### src/rtl/counter_mod.sv
// Up/down/load counter over the range [0, limit] with either wrap-around or
// hold-at-boundary behaviour, plus wrap pulse, saturation level and sticky overflow.
module counter_mod #(
    parameter int WIDTH    = 8,
    parameter bit SATURATE = 1'b0
) (
    input  logic             clk,
    input  logic             reset,
    input  logic             en,
    input  logic [1:0]       control,
    input  logic [WIDTH-1:0] load,
    input  logic [WIDTH-1:0] limit,
    output logic [WIDTH-1:0] count,
    output logic             wrap,
    output logic             sat,
    output logic             ovf
);

    typedef enum logic [1:0] {
        OP_CLEAR = 2'd0,
        OP_UP    = 2'd1,
        OP_DOWN  = 2'd2,
        OP_LOAD  = 2'd3
    } op_e;

    op_e              op;
    logic [WIDTH-1:0] count_d;
    logic             wrap_d;
    logic             sat_d;
    logic             ovf_d;
    logic             at_top;
    logic             at_bottom;

    assign op        = op_e'(control);
    // count may sit above limit after limit is lowered; that still counts as the top boundary
    assign at_top    = (count >= limit);
    assign at_bottom = (count == '0);

    always_comb begin
        count_d = count;
        wrap_d  = 1'b0;
        sat_d   = sat;
        ovf_d   = ovf;
        if (en) begin
            case (op)
                OP_CLEAR: begin
                    count_d = '0;
                    sat_d   = 1'b0;
                    ovf_d   = 1'b0;
                end
                OP_UP: begin
                    if (!at_top) begin
                        count_d = count + WIDTH'(1);
                        sat_d   = 1'b0;
                    end else if (SATURATE) begin
                        count_d = limit;
                        sat_d   = 1'b1;
                        ovf_d   = 1'b1;
                    end else begin
                        count_d = '0;
                        wrap_d  = 1'b1;
                        sat_d   = 1'b0;
                        ovf_d   = 1'b1;
                    end
                end
                OP_DOWN: begin
                    if (!at_bottom) begin
                        count_d = count - WIDTH'(1);
                        sat_d   = 1'b0;
                    end else if (SATURATE) begin
                        sat_d   = 1'b1;
                        ovf_d   = 1'b1;
                    end else begin
                        count_d = limit;
                        wrap_d  = 1'b1;
                        sat_d   = 1'b0;
                        ovf_d   = 1'b1;
                    end
                end
                OP_LOAD: begin
                    sat_d = 1'b0;
                    if (load > limit) begin
                        count_d = limit;
                        ovf_d   = 1'b1;
                    end else begin
                        count_d = load;
                    end
                end
                default: ;
            endcase
        end
    end

    always_ff @(posedge clk) begin
        if (reset) begin
            count <= '0;
            wrap  <= 1'b0;
            sat   <= 1'b0;
            ovf   <= 1'b0;
        end else begin
            count <= count_d;
            wrap  <= wrap_d;
            sat   <= sat_d;
            ovf   <= ovf_d;
        end
    end

endmodule
### config.mk
export PLATFORM = ihp-sg13g2
export DESIGN_NAME = counter_mod
export DESIGN_NICKNAME = d
export VERILOG_FILES = /design/src/rtl/counter_mod.sv
export SDC_FILE = /design/constraint.sdc
export NUM_CORES = 1
export LEC_CHECK = 0
export BUFFER_PORTS_ARGS = -buffer_cell sg13g2_buf_2
export CAP_MARGIN = 20
export CORE_MARGIN = 22
export CORE_UTILIZATION = 40
export DETAILED_ROUTE_END_ITERATION = 12
export PLACE_DENSITY_LB_ADDON = 0.25
export SLEW_MARGIN = 20
export SYNTH_ARGS = -nofsm -noshare
export SYNTH_HDL_FRONTEND = slang
export SYNTH_SLANG_ARGS = --single-unit
### constraint.sdc
create_clock -name clk -period 3.2 [get_ports clk]
set_clock_uncertainty 0.2 [all_clocks]
set_input_delay 0.64 -clock clk [delete_from_list [all_inputs] [get_ports clk]]
set_output_delay 0.64 -clock clk [all_outputs]
set_load 0.01 [all_outputs]
Word level (Yosys, flattened, before mapping) --
Index checks and enable logic that the tools add are counted.
Operators by class: add/sub/neg operators 2, $lt $le $gt $ge 2, reduce and logical (&&, ||, !) cells 5, eq/ne operators 6, bitwise gates (word level) 1, muxes and demuxes 12
Operator list (number):
- $pmux W8 S4 | 1
- $mux W8 | 3
- $add A8 B1 Y8 const B | 1
- $ge A8 B8 Y1 | 1
- $gt A8 B8 Y1 | 1
- $logic_not A8 Y1 | 1
- $sub A8 B1 Y8 const B | 1
- $mux W1 | 6
- $ne A2 B2 Y1 const B | 3
- $eq A2 B2 Y1 const B | 2
- $pmux W1 S4 | 1
- $reduce_and A4 Y1 | 1
- $reduce_or A4 Y1 | 1
- $eq A2 B1 Y1 const B | 1
- $logic_not A2 Y1 | 1
- $pmux W1 S2 | 1
- $reduce_or A2 Y1 | 1
- $not A1 Y1 | 1
Word-level totals: bits in registers 11, input port bits 21, output and inout bits 11, word-level logic and storage cells 32

Depth between registers and ports, before layout --
Gate-level depths: netlist of the first run.
word-level depth 3, depth in mapped cells 9, gate-level depth less buffers 7

Worst setup path after synthesis of the first run --
OpenSTA, ideal clock, no wires.
path kind input to register, start point input port load[2], end point register count[4], data required time 2861 ps, stages on the path 8, arrival 1480 ps, setup time 139 ps, path buffers 1, setup slack 1381 ps, cells stage by stage nand2b_1 > nand2_1 > a221oi_1 > o21ai_1 > and4_1 > buf_2 > a221oi_1 > a221oi_1
Between the ends: word-level cells in the longest chain between the ends 3
RTL lines:
- start, declared | RTL line 11 | input logic [WIDTH-1:0] load,
- $gt A8 B8 Y1 | RTL line 82 | if (load > limit) begin
- $mux W8 | RTL line 82
- $pmux W8 S4 | RTL line 45 | case (op)
- end signal, assigned | RTL line 101 | count <= count_d;
- end, declared | RTL line 13 | output logic [WIDTH-1:0] count,
Every way passes these cells. A chain may end at the register's enable or synchronous reset.

Final worst setup path of the first run --
start point input port limit[7], end point register count[4]
Between the ends: word-level cells in the longest chain between the ends 3, elaborated cells between the ends (all ways) 5, classes of those cells order compare: 2; mux: 3
RTL lines:
- start, declared | RTL line 12 | input logic [WIDTH-1:0] limit,
- $gt A8 B8 Y1 / $ge A8 B8 Y1 (equally long branches) | RTL line 82, 36
- $mux W8, on equally long branches | RTL line 82, 52
- $pmux W8 S4 * | RTL line 45
Every way passes the cells marked *; elsewhere a longest branch is shown, timed or not.

==> results of run 1 <==
## metal layers
layer	GRT usage, %	routed length, um	up-vias
Metal1	-	-	704
Metal2	12.6	2520	596
Metal3	9.29	2580	24
Metal4	0	137	0
Metal5	0	0	-
## tightest hold or removal path: stages (launching register included)
cell	delay [ns]
dfrbpq_1	0.18
inv_1	0.03
o21ai_1	0.04
nor2b_1	0.07
## worst paths after layout
kind                            slack [ns]      from  endpoint
worst min register to register        0.15       ovf       ovf
worst max register to register        1.44  count[0]  count[0]
worst min-delay path                  0.15       ovf       ovf
worst max-delay path                  1.21  limit[7]  count[4]
## cell type report
type	instances	area share, %
inverters	19	4.19
clock buffers	3	1.76
repair buffers	35	12.5
tie cells	11	3.23
multi-input cells	139	58.5
flip-flops and latches	10	19.8
## per-stage QoR
stage / power (uW) / hold WS (ns) / cells / instance area [um2] / utilization (%)
2_1_floorplan: 265 / 0.149 / 186 / 2200 / -
3_3_place_gp: 299 / 0.148 / 214 / 2430 / 46.3
3_5_place_dp: 299 / 0.143 / 214 / 2430 / 46.3
4_1_cts: 366 / 0.156 / 217 / 2470 / 47.2
5_1_grt: 386 / 0.193 / 217 / 2470 / 47.2
6_report: 363 / 0.151 / 217 / 2470 / 47.2
## synth_stat cells
library cell	instances	area share [%]
nand2_1	22	7.5
o21ai_1	21	8.9
inv_1	19	4.8
a221oi_1	16	11
a21oi_1	10	4.2
dfrbpq_1	10	23
nand2b_1	10	4.2
nor2_1	10	3.4
a21o_1	6	3.6
nand3_1	6	2.5
nor2b_1	5	2.1
xnor2_1	5	3.4
xor2_1	4	2.7
a22oi_1	3	1.5
mux2_1	3	2.5
nor3_1	3	1.3
nor4_1	3	1.5
and2_1	2	0.85
buf_1	2	0.68
buf_2	2	0.85
buf_4	2	1.4
nand3b_1	2	1.2
a21oi_2	1	0.68
and4_1	1	0.68
buf_8	1	1.1
nand4_1	1	0.51
nor3_2	1	0.76
nor4_2	1	1.0
or2_1	1	0.42
or2_2	1	0.51
or4_1	1	0.68
tiehi	1	0.34
tielo	1	0.34
## sequential cells by signal, summed over array words and instances, names as in the netlist
signal,flops
count,8
ovf,1
wrap,1
## power by group through the flow
stage	clock (uW)	sequential [uW]	combinational [uW]
2_1_floorplan	0	189	75.7
4_1_cts	68.6	187	111
3_3_place_gp	0	189	110
5_1_grt	74.9	188	123
6_report	64.5	187	111
3_5_place_dp	0	189	110
## cells by family after synthesis
kind of cell / after synthesis / share of synthesized area (%)
muxes: 3 / 2.54
AOI/OAI and AO/OA: 57 / 29.8
other: 2 / 0.679
and+or+nand+nor: 70 / 29.2
buffers and inverters: 26 / 8.82
DFF: 10 / 22.9
xor gates and xnor gates: 9 / 6.11
==> impl_results.rst, run 1 <==
.. list-table::
   :header-rows: 1

   * - Metric
     - Value
   * - Worst slack, placed
     - 1.06 ns
   * - Element type at the critical path start
     - input port
   * - Switching fraction of total power
     - between 20 and 30%
   * - Arrival time at the worst endpoint
     - approximately 1.8 ns
   * - Core Region
     - 0.00524 mm2
   * - Sink count of the clock tree
     - 10
   * - Routed length per placed instance
     - 24.1 um
   * - Design internal power
     - around 260 uW
   * - Worst-skew pair later-pin latency
     - ~0.17 ns
   * - Effective utilization at floorplan
     - 40.8%
   * - Fraction of power consumed by combinational cells
     - 30.7%
   * - Share of power burned in the clock network
     - 17.8%
   * - Detailed-routing iteration count for the pre-antenna-repair pass
     - 4
   * - Number of buffers added by the clock tree synthesis step
     - 3
   * - Maximum clock insertion buffer count
     - 2
   * - Full die area
     - approximately 0.014 mm2
   * - Highest ir drop seen on vdd
     - 1450 uV
   * - Number of buffers inserted for hold repair after clock tree synthesis
     - 0
   * - Highest-delay cell along the critical path
     - and4_1
   * - Number of maximum-capacitance constraint violations
     - 0
   * - Final-report max-slew violation count
     - 0
   * - Post-detailed-route count of antenna-violating nets
     - 0
   * - Part of the cycle the worst path needs
     - 62.1%
   * - Global-route wire length before repair
     - around 8400 um
   * - Estimated wirelength of the detail-placed design
     - around 4200 um
   * - Max H-tree Level
     - 1
   * - Unrepaired setup endpoints after global routing
     - no
   * - Sum of overflow across all layers after global routing
     - 0
   * - Commonest non-fill, non-tap cell in the layout
     - buf_2
   * - Final worst slack
     - approximately 1.2 ns
   * - Total number of placement rows
     - 19
   * - Post-synthesis sequential area ratio
     - a little under a quarter
   * - Status
     - finished clean
   * - Clock Root Buffer
     - buf_4
   * - Layout Area Growth over Synthesis
     - 15.5%
   * - Number of DRC markers after the initial detailed-route iteration
     - about 150
   * - Width of the die
     - 117 um
   * - Vias
     - ~1300
   * - Filler cell count in the final layout
     - 354
   * - CTS tree
     - built
   * - Largest net degree at the start of global routing
     - 9
   * - Worst hold-check path type
     - register to register
   * - Number of instances on the worst hold path
     - 3
   * - Vertical die dimension
     - 117 um
   * - Crit. path cell count
     - 8
   * - Element type at the critical path end
     - register
   * - Flop and latch count out of synthesis
     - 10
   * - Quantity of gates resized following cts
     - 0
   * - Yosys synthesis warning count
     - 1
   * - Multi-input gate area in the final layout
     - 0.00145 mm2
   * - Max frequency
     - a little over 500 MHz
   * - Post-Route Setup TNS
     - 0 ns
   * - Inserted Diodes
     - 0
   * - Critical path fanouts, max
     - 8
   * - Power density cells
     - 147 mW/mm2
   * - Required time of the critical path
     - about 3.0 ns
   * - Number of design rule violations left after detail routing
     - 0
   * - Commonest non-fill, non-tap cells in the layout
     - buf_2 (30), nand2_1 (22), o21ai_1 (21), inv_1 (19), a221oi_1 (16)
   * - Hold Vio Cnt, Final
     - 0
   * - Well-Tap Cells
     - 0
   * - Area taken by flip-flops and latches
     - 490 um2
   * - Vias per Instance
     - 6.10
   * - Sequential share of power
     - 51.5%
   * - Worst r2r path cells
     - 7
   * - Combined global-route utilization of all metal layers
     - 5.37%
   * - Family with the most delay on the worst path
     - simple AND/OR/NAND/NOR gates
   * - Number of nets in the final layout
     - 240
   * - Detailed-route wire length
     - 5240 um
   * - Number of max-fanout violations in the final report
     - 0
   * - Initial antenna violation count
     - 0
   * - Gp weighted congestion
     - 0.521
   * - Avg Cell Area, Syn
     - 12.1 um2
   * - Clock-pin slew of the registers on the worst-case setup and hold paths
     - about 0.040 ns
   * - Critical-path cell list
     - buf_2, nand2b_1, nand2b_1, nor4_1, o21ai_1, and4_1, a221oi_1, a221oi_1
   * - Transition time of the tightest slew-check pin
     - 0.272 ns
   * - Syn Inst Count
     - 177
   * - Count of port buffers added during placement
     - 30
   * - Number of global-route vias before repair
     - between 1000 and 1500
   * - Relative max-transition margin
     - a little under 90%
   * - Worst path bufs/invs
     - 1
   * - Final min period
     - 1.99 ns
   * - Ratio of cells with drive above 1 in the final layout
     - between 15 and 20%
   * - Total I/O pin count
     - 32
   * - Number of distinct library cells after synthesis
     - 33
   * - Leakage power
     - 0.178 uW
   * - Number of setup violations in the final report
     - 0
   * - Setup Crit Path Kind
     - input port to register
   * - Postcts setup bufs
     - 0
   * - Longest individual stage delay on the worst path
     - around 0.23 ns
   * - Switching power
     - 101 uW
   * - Area of the mapped netlist
     - 0.00214 mm2
Note: power is estimated with default switching activity, not from simulation.
==> run 2, diff against run 1 <==
--- a/config.mk
+++ b/config.mk
@@ -5,6 +5,7 @@
 export SDC_FILE = /design/constraint.sdc
 export NUM_CORES = 1
 export LEC_CHECK = 0
+export ABC_AREA = 1
 export BUFFER_PORTS_ARGS = -buffer_cell sg13g2_buf_2
 export CAP_MARGIN = 20
 export CORE_MARGIN = 22
==> constraint.sdc (replaced) <==
create_clock -name clk -period 2 [get_ports clk]
set_clock_uncertainty 0.2 [all_clocks]
set_input_delay 0.4 -clock clk [delete_from_list [all_inputs] [get_ports clk]]
set_output_delay 0.4 -clock clk [all_outputs]
set_load 0.01 [all_outputs]
==> impl_results.rst, run 2 <==
.. list-table::
   :header-rows: 1

   * - Metric
     - Value
   * - Status
     - finished clean
   * - Sequential share of power
     - 53.9%
   * - Post-synthesis sequential area ratio
     - 23.2%
   * - Maximum clock insertion buffer count
     - 2
   * - Highest ir drop seen on vdd
     - 3060 uV
   * - Postcts setup bufs
     - 0
   * - Inserted Diodes
     - 0
   * - Max H-tree Level
     - 1
   * - Detailed-routing iteration count for the pre-antenna-repair pass
     - 4
   * - Number of setup violations in the final report
     - 0
   * - Vias per Instance
     - 5.27
   * - Ratio of cells with drive above 1 in the final layout
     - 17.6%
   * - Clock Root Buffer
     - buf_4
   * - Full die area
     - 0.0136 mm2
   * - Post-Route Setup TNS
     - 0 ns
   * - CTS tree
     - built
   * - Setup Crit Path Kind
     - register to register
   * - Final core utilization
     - 47.9%
   * - Number of buffers inserted for hold repair after clock tree synthesis
     - 0
   * - Commonest non-fill, non-tap cells in the layout
     - nand2_1 (49), buf_2 (30), inv_1 (28), nor2_1 (24), a21oi_1 (21)
   * - Hold Vio Cnt, Final
     - 0
   * - Reg with most FFs
     - count
   * - Effective utilization at floorplan
     - about two fifths
   * - Layout Cells excl Fill
     - 250
   * - Vertical die dimension
     - 117 um
   * - R2r startpoint
     - count[0]
   * - Total I/O pin count
     - 32
   * - Worst hold-check path type
     - register to register
   * - Transition time of the tightest slew-check pin
     - 0.210 ns
   * - Combined global-route utilization of all metal layers
     - 5.04%
   * - Worst min-delay path startpoint
     - ovf
   * - Avg Cell Area, Syn
     - 10.2 um2
   * - Count of port buffers added during placement
     - 30
   * - Routed length per placed instance
     - 19.1 um
   * - Layout Area Growth over Synthesis
     - 18.0%
   * - Design internal power
     - 408 uW
   * - Yosys top cell area share
     - between 20 and 25%
   * - Estimated wirelength of the detail-placed design
     - about 4100 um
   * - Width of the die
     - 117 um
   * - Most area-hungry cell type in the Yosys netlist
     - dfrbpq_1
   * - Final min period
     - around 1.7 ns
   * - Part of the cycle the worst path needs
     - between 80% and 90%
   * - Unrepaired setup endpoints after global routing
     - no
   * - Area of the mapped netlist
     - 0.00211 mm2
   * - Top flop regs
     - count (8), ovf (1), wrap (1)
   * - Yosys synthesis warning count
     - 1
   * - Element type at the critical path end
     - register
   * - Number of instances on the worst hold path
     - 2
   * - Number of DRC markers after the initial detailed-route iteration
     - 43
   * - Number of maximum-capacitance constraint violations
     - 0
   * - Power density cells
     - about 230 mW/mm2
   * - Number of global-route vias before repair
     - 1372
   * - Largest net degree at the start of global routing
     - 9
   * - Sink count of the clock tree
     - 10
   * - Clock-pin slew of the registers on the worst-case setup and hold paths
     - 0.04 ns
   * - Highest-utilization routing layer at the global route stage
     - Metal2
   * - Relative max-transition margin
     - 91.6%
   * - Number of buffers added by the clock tree synthesis step
     - 3
   * - Post-placement cell count
     - between 200 and 250
   * - Worst r2r path cells
     - 10
   * - Critical register-to-register path endpoint
     - count[6]
   * - Post-detailed-route count of antenna-violating nets
     - 0
   * - Number of design rule violations left after detail routing
     - 0
   * - Cells taking the most area after synthesis
     - dfrbpq_1 (23%), nand2_1 (17%), a21oi_1 (9.0%), nor2_1 (8.2%), inv_1 (7.2%)
   * - Switching power
     - 154 uW
   * - Metal2 GRT Util
     - 12.0%
   * - Fraction of power consumed by combinational cells
     - 28.9%
   * - Total number of placement rows
     - 19
   * - Hold-critical path endpoint
     - ovf
   * - Initial antenna violation count
     - 0
   * - Metal3 usage
     - 8.56%
   * - Critical path fanouts, max
     - 7
   * - Flop and latch count out of synthesis
     - 10
   * - Dominant synthesized flop cell
     - dfrbpq_1
   * - Arrival time at the worst endpoint
     - between 1.5 and 2 ns
   * - Global-route track usage on Metal4
     - 0%
   * - Final-report max-slew violation count
     - 0
   * - Detailed-route wire length
     - about 4800 um
   * - Switching fraction of total power
     - 27.3%
   * - Design Power
     - around 560 uW
   * - Vias
     - 1318
   * - Worst-skew pair later-pin latency
     - 0.17 ns
   * - Most frequent cell after synthesis
     - nand2_1
   * - Share of power burned in the clock network
     - ~17%
   * - R2r setup slk
     - 0.33 ns
   * - Element type at the critical path start
     - register
   * - Number of distinct library cells after synthesis
     - 24
   * - Syn Inst Count
     - 208
   * - Number of flip-flops under the largest register name
     - 8
   * - Well-Tap Cells
     - 0
   * - Number of max-fanout violations in the final report
     - 0
   * - Number of nets in the final layout
     - approximately 270
   * - Sum of overflow across all layers after global routing
     - 0
   * - Synth cell count leaders
     - nand2_1 (49), inv_1 (28), nor2_1 (24)
   * - Required time of the critical path
     - 1.85 ns
   * - Commonest non-fill, non-tap cell in the layout
     - nand2_1
   * - Quantity of gates resized following cts
     - 0
   * - Gp weighted congestion
     - 0.511
   * - Global-route wire length before repair
     - 7840 um
   * - Leakage power
     - ~0.17 uW
   * - Core Region
     - about 0.0052 mm2
   * - Max frequency
     - 600 MHz
==> run 2: cell count changes after synthesis, sizes merged, moves of 6 or more <==
cell / change
a21oi: +10
a221oi: -14
inv: +11
nand2: +33
nand3: +6
nor2: +17
==> run 2: cells by family (layout without fill, tap and decap cells) <==
kind of cell | Yosys count | count (layout) | share of synthesized area [%]
DFF | 10 | 10 | 23.2
other | 2 | 11 | 0.687
xor gates and xnor gates | 6 | 6 | 4.12
and+or+nand+nor | 116 | 116 | 44.6
buffers and inverters | 32 | 65 | 8.58
AOI/OAI and AO/OA | 42 | 42 | 18.9
==> run 2: cell type report <==
| type | instances | area [um2] |
|---|---|---|
| Multi-Input combinational cell | 164 | 1430 |
| Inverter | 30 | 167 |
| Tie cell | 11 | 79.8 |
| Fill cell | 355 | 2710 |
| Timing Repair Buffer | 32 | 287 |
| Clock buffer | 3 | 43.5 |
| Sequential cell | 10 | 490 |
==> run 2: worst max-delay path: stages, from the launching register on <==
cell and delay [ns]:
dfrbpq_1 0.24, nor2_2 0.10, nand3_1 0.15, nor2_2 0.12, nand2_2 0.09, nor2_2 0.10
nand3_1 0.21, nand2_2 0.12, a21oi_1 0.08, nor2b_1 0.08, nor2_1 0.05
==> run 2: worst max path at each step <==
stage	from	to	cells after the start
6_report	count[0]	count[6]	10
5_1_grt	count[0]	count[6]	10
4_1_cts	limit[7]	count[6]	12
3_5_place_dp	limit[7]	count[6]	12
3_3_place_gp	limit[7]	count[6]	12
2_1_floorplan	load[7]	count[2]	13
==> run 2: power by group through the flow <==
stage	sequential [uW]	clock [uW]	combinational [uW]
after floorplan	305	0	106
after global placement	306	0	162
after detailed placement	306	0	163
after CTS	303	99.5	163
after global routing	305	108	186
final	303	96.9	162
==> run 2: metrics by stage <==
stage                     worst slack, ns  instance area (um2)  hold slack, ns
final                               0.333                 2490           0.151
after global routing                0.159                 2490           0.177
after CTS                           0.301                 2490           0.160
after detailed placement            0.131                 2450           0.146
after global placement              0.119                 2450           0.141
after floorplan                     0.498                 2180           0.154
==> run 2: layer usage <==
metal   share of wire [%]  routed length (um)  vias to the layer above
Metal3                 47                2220                        8
Metal5                  0                   0                        -
Metal2                 52                2500                      561
Metal1                  -                   -                      749
Metal4                1.0                  49                        0
==> run 3, diff against run 2 <==
--- a/config.mk
+++ b/config.mk
@@ -5,7 +5,7 @@
 export SDC_FILE = /design/constraint.sdc
 export NUM_CORES = 1
 export LEC_CHECK = 0
-export ABC_AREA = 1
+export ABC_AREA = 0
 export BUFFER_PORTS_ARGS = -buffer_cell sg13g2_buf_2
 export CAP_MARGIN = 20
 export CORE_MARGIN = 22
==> constraint.sdc (replaced) <==
create_clock -name clk -period 1.7 [get_ports clk]
set_clock_uncertainty 0.2 [all_clocks]
set_input_delay 0.34 -clock clk [delete_from_list [all_inputs] [get_ports clk]]
set_output_delay 0.34 -clock clk [all_outputs]
set_load 0.01 [all_outputs]
==> impl_results.rst, run 3 (synthesis results as in run 1) <==
.. list-table::
   :header-rows: 1

   * - Metric
     - Value
   * - Effective utilization at floorplan
     - 40.8%
   * - Final core utilization
     - about 49%
   * - Detailed-route wire length
     - 5350 um
   * - Leakage power
     - 0.172 uW
   * - Unrepaired setup endpoints after global routing
     - no
   * - Layout Cells excl Fill
     - 233
   * - Clock-pin slew of the registers on the worst-case setup and hold paths
     - 0.04 ns
   * - Postcts setup bufs
     - 0
   * - Post-placement cell count
     - 230
   * - R2r startpoint
     - count[3]
   * - Wire length on Metal2
     - 2620 um
   * - Reg with most FFs
     - count
   * - Number of buffers added by the clock tree synthesis step
     - 3
   * - Core Region
     - 0.00524 mm2
   * - Largest net degree at the start of global routing
     - 9
   * - Number of buffers inserted for hold repair after clock tree synthesis
     - 0
   * - Element type at the critical path start
     - register
   * - Number of instances on the worst hold path
     - 3
   * - Number of flip-flops under the largest register name
     - 8
   * - Layout Area Growth over Synthesis
     - 21.1%
   * - Quantity of gates resized following cts
     - 0
   * - Well-Tap Cells
     - 0
   * - Sink count of the clock tree
     - 10
   * - Width of the die
     - 117 um
   * - Number of max-fanout violations in the final report
     - 0
   * - Full die area
     - about 0.014 mm2
   * - Initial antenna violation count
     - 0
   * - Maximum clock insertion buffer count
     - 2
   * - Estimated wirelength of the detail-placed design
     - 4460 um
   * - Max H-tree Level
     - 1
   * - Total I/O pin count
     - 32
   * - Worst path bufs/invs
     - 0
   * - Critical path fanouts, max
     - 6
   * - Required time of the critical path
     - roughly 1.6 ns
   * - Longest individual stage delay on the worst path
     - about 0.3 ns
   * - Commonest non-fill, non-tap cell in the layout
     - buf_2
   * - Worst r2r path cells
     - 7
   * - Global-route wire length before repair
     - between 8000 and 9000 um
   * - Transition time of the tightest slew-check pin
     - 0.222 ns
   * - Sum of overflow across all layers after global routing
     - 0
   * - Worst min-delay path startpoint
     - en
   * - Number of design rule violations left after detail routing
     - 0
   * - Vias
     - 1366
   * - Setup Crit Path Kind
     - register to register
   * - Top flop regs
     - count (8), ovf (1), wrap (1)
   * - Metal3 Routed Length
     - 2530 um
   * - Worst hold-check path type
     - input port to register
   * - Metal4 wire length
     - 181 um
   * - Critical-path cell list
     - or4_1, nor4_2, nor2_1, a221oi_1, o21ai_1, a221oi_1, nor2_1
   * - CTS tree
     - built
   * - Clock Root Buffer
     - buf_4
   * - Number of nets in the final layout
     - around 260
   * - Post-detailed-route count of antenna-violating nets
     - 0
   * - Commonest non-fill, non-tap cells in the layout
     - buf_2 (30), nand2_1 (22), o21ai_1 (21), buf_1 (21), inv_1 (19)
   * - Total number of placement rows
     - 19
   * - Relative max-transition margin
     - 91.2%
   * - Vertical die dimension
     - 117 um
   * - Number of setup violations in the final report
     - 0
   * - Routed length per placed instance
     - 23.0 um
   * - Highest-delay cell along the critical path
     - or4_1
   * - Family with the most delay on the worst path
     - simple AND/OR/NAND/NOR gates
   * - Count of port buffers added during placement
     - 30
   * - Post-Route Hold Slack
     - 0.153 ns
   * - Inserted Diodes
     - 0
   * - Worst-skew pair later-pin latency
     - between 0.15 and 0.2 ns
   * - Design Power
     - 692 uW
   * - Hold Vio Cnt, Final
     - 0
   * - Power density cells
     - 267 mW/mm2
   * - Final min period
     - ~1.6 ns
   * - Gp weighted congestion
     - 0.529
   * - Max frequency
     - 631 MHz
   * - Element type at the critical path end
     - register
   * - Vias per Instance
     - 5.86
   * - Final-report max-slew violation count
     - 0
   * - Post-Route Setup TNS
     - 0 ns
   * - Number of DRC markers after the initial detailed-route iteration
     - 93
   * - Arrival time at the worst endpoint
     - 1.44 ns
   * - Ratio of cells with drive above 1 in the final layout
     - about 16%
   * - Part of the cycle the worst path needs
     - a little over 90%
   * - Crit. path cell count
     - 7
   * - Highest ir drop seen on vdd
     - 2980 uV
   * - Crit path launch
     - count[3]
   * - Combined global-route utilization of all metal layers
     - between 5 and 6%
   * - Number of global-route vias before repair
     - about 1400
   * - Number of maximum-capacitance constraint violations
     - 0
   * - Status
     - finished clean
   * - Detailed-routing iteration count for the pre-antenna-repair pass
     - 4
run 3: changes by cell type in the layout (fill, tap and decap cells not counted), moves of 5 or more:
cell and change:
a21o_1 +5, inv_1 -9, a221oi_1 +14, a21oi_1 -11, buf_1 +19, nand2_1 -27, o21ai_1 +5, nand2_2 -6
nand2b_1 +5, nand3_1 -6, nor2_1 -15
run 3: layer usage:
| metal | vias up | global-route usage, % | part of all wire, % |
|---|---|---|---|
| Metal5 | - | 0 | 0.26 |
| Metal4 | 2 | 0 | 3.4 |
| Metal3 | 37 | 9.36 | 47 |
| Metal2 | 589 | 12.8 | 49 |
| Metal1 | 738 | - | - |
run 3: path summary, 6_finish.rpt:
| check | endpoint | slack, ns |
|---|---|---|
| max | count[2] | 0.11 |
| min | wrap | 0.15 |
| max reg2reg | count[2] | 0.11 |
| min reg2reg | ovf | 0.16 |
run 3: cell type report:
cell class	count	area [um2]
fillers	345	2650
multi-input cells	139	1450
flip-flops and latches	10	490
repair buffers	51	425
inverters	19	103
tie cells	11	79.8
clock buffers	3	43.5
run 3: metrics by stage:
stage / setup WS, ns / cell area (um2)
2_1_floorplan: 0.181 / 2200
3_3_place_gp: -0.0337 / 2540
3_5_place_dp: -0.0273 / 2540
4_1_cts: 0.115 / 2590
5_1_grt: 0.00377 / 2590
6_report: 0.114 / 2590
run 3: worst min-delay path, stage by stage:
cell     delay (ns)
buf_2          0.08
nand2_1        0.04
a21oi_1        0.03
run 3: where the power goes:
part	internal [uW]	switching, uW
logic	95.6	127
clock network	64.9	55.4
registers	339	10.2
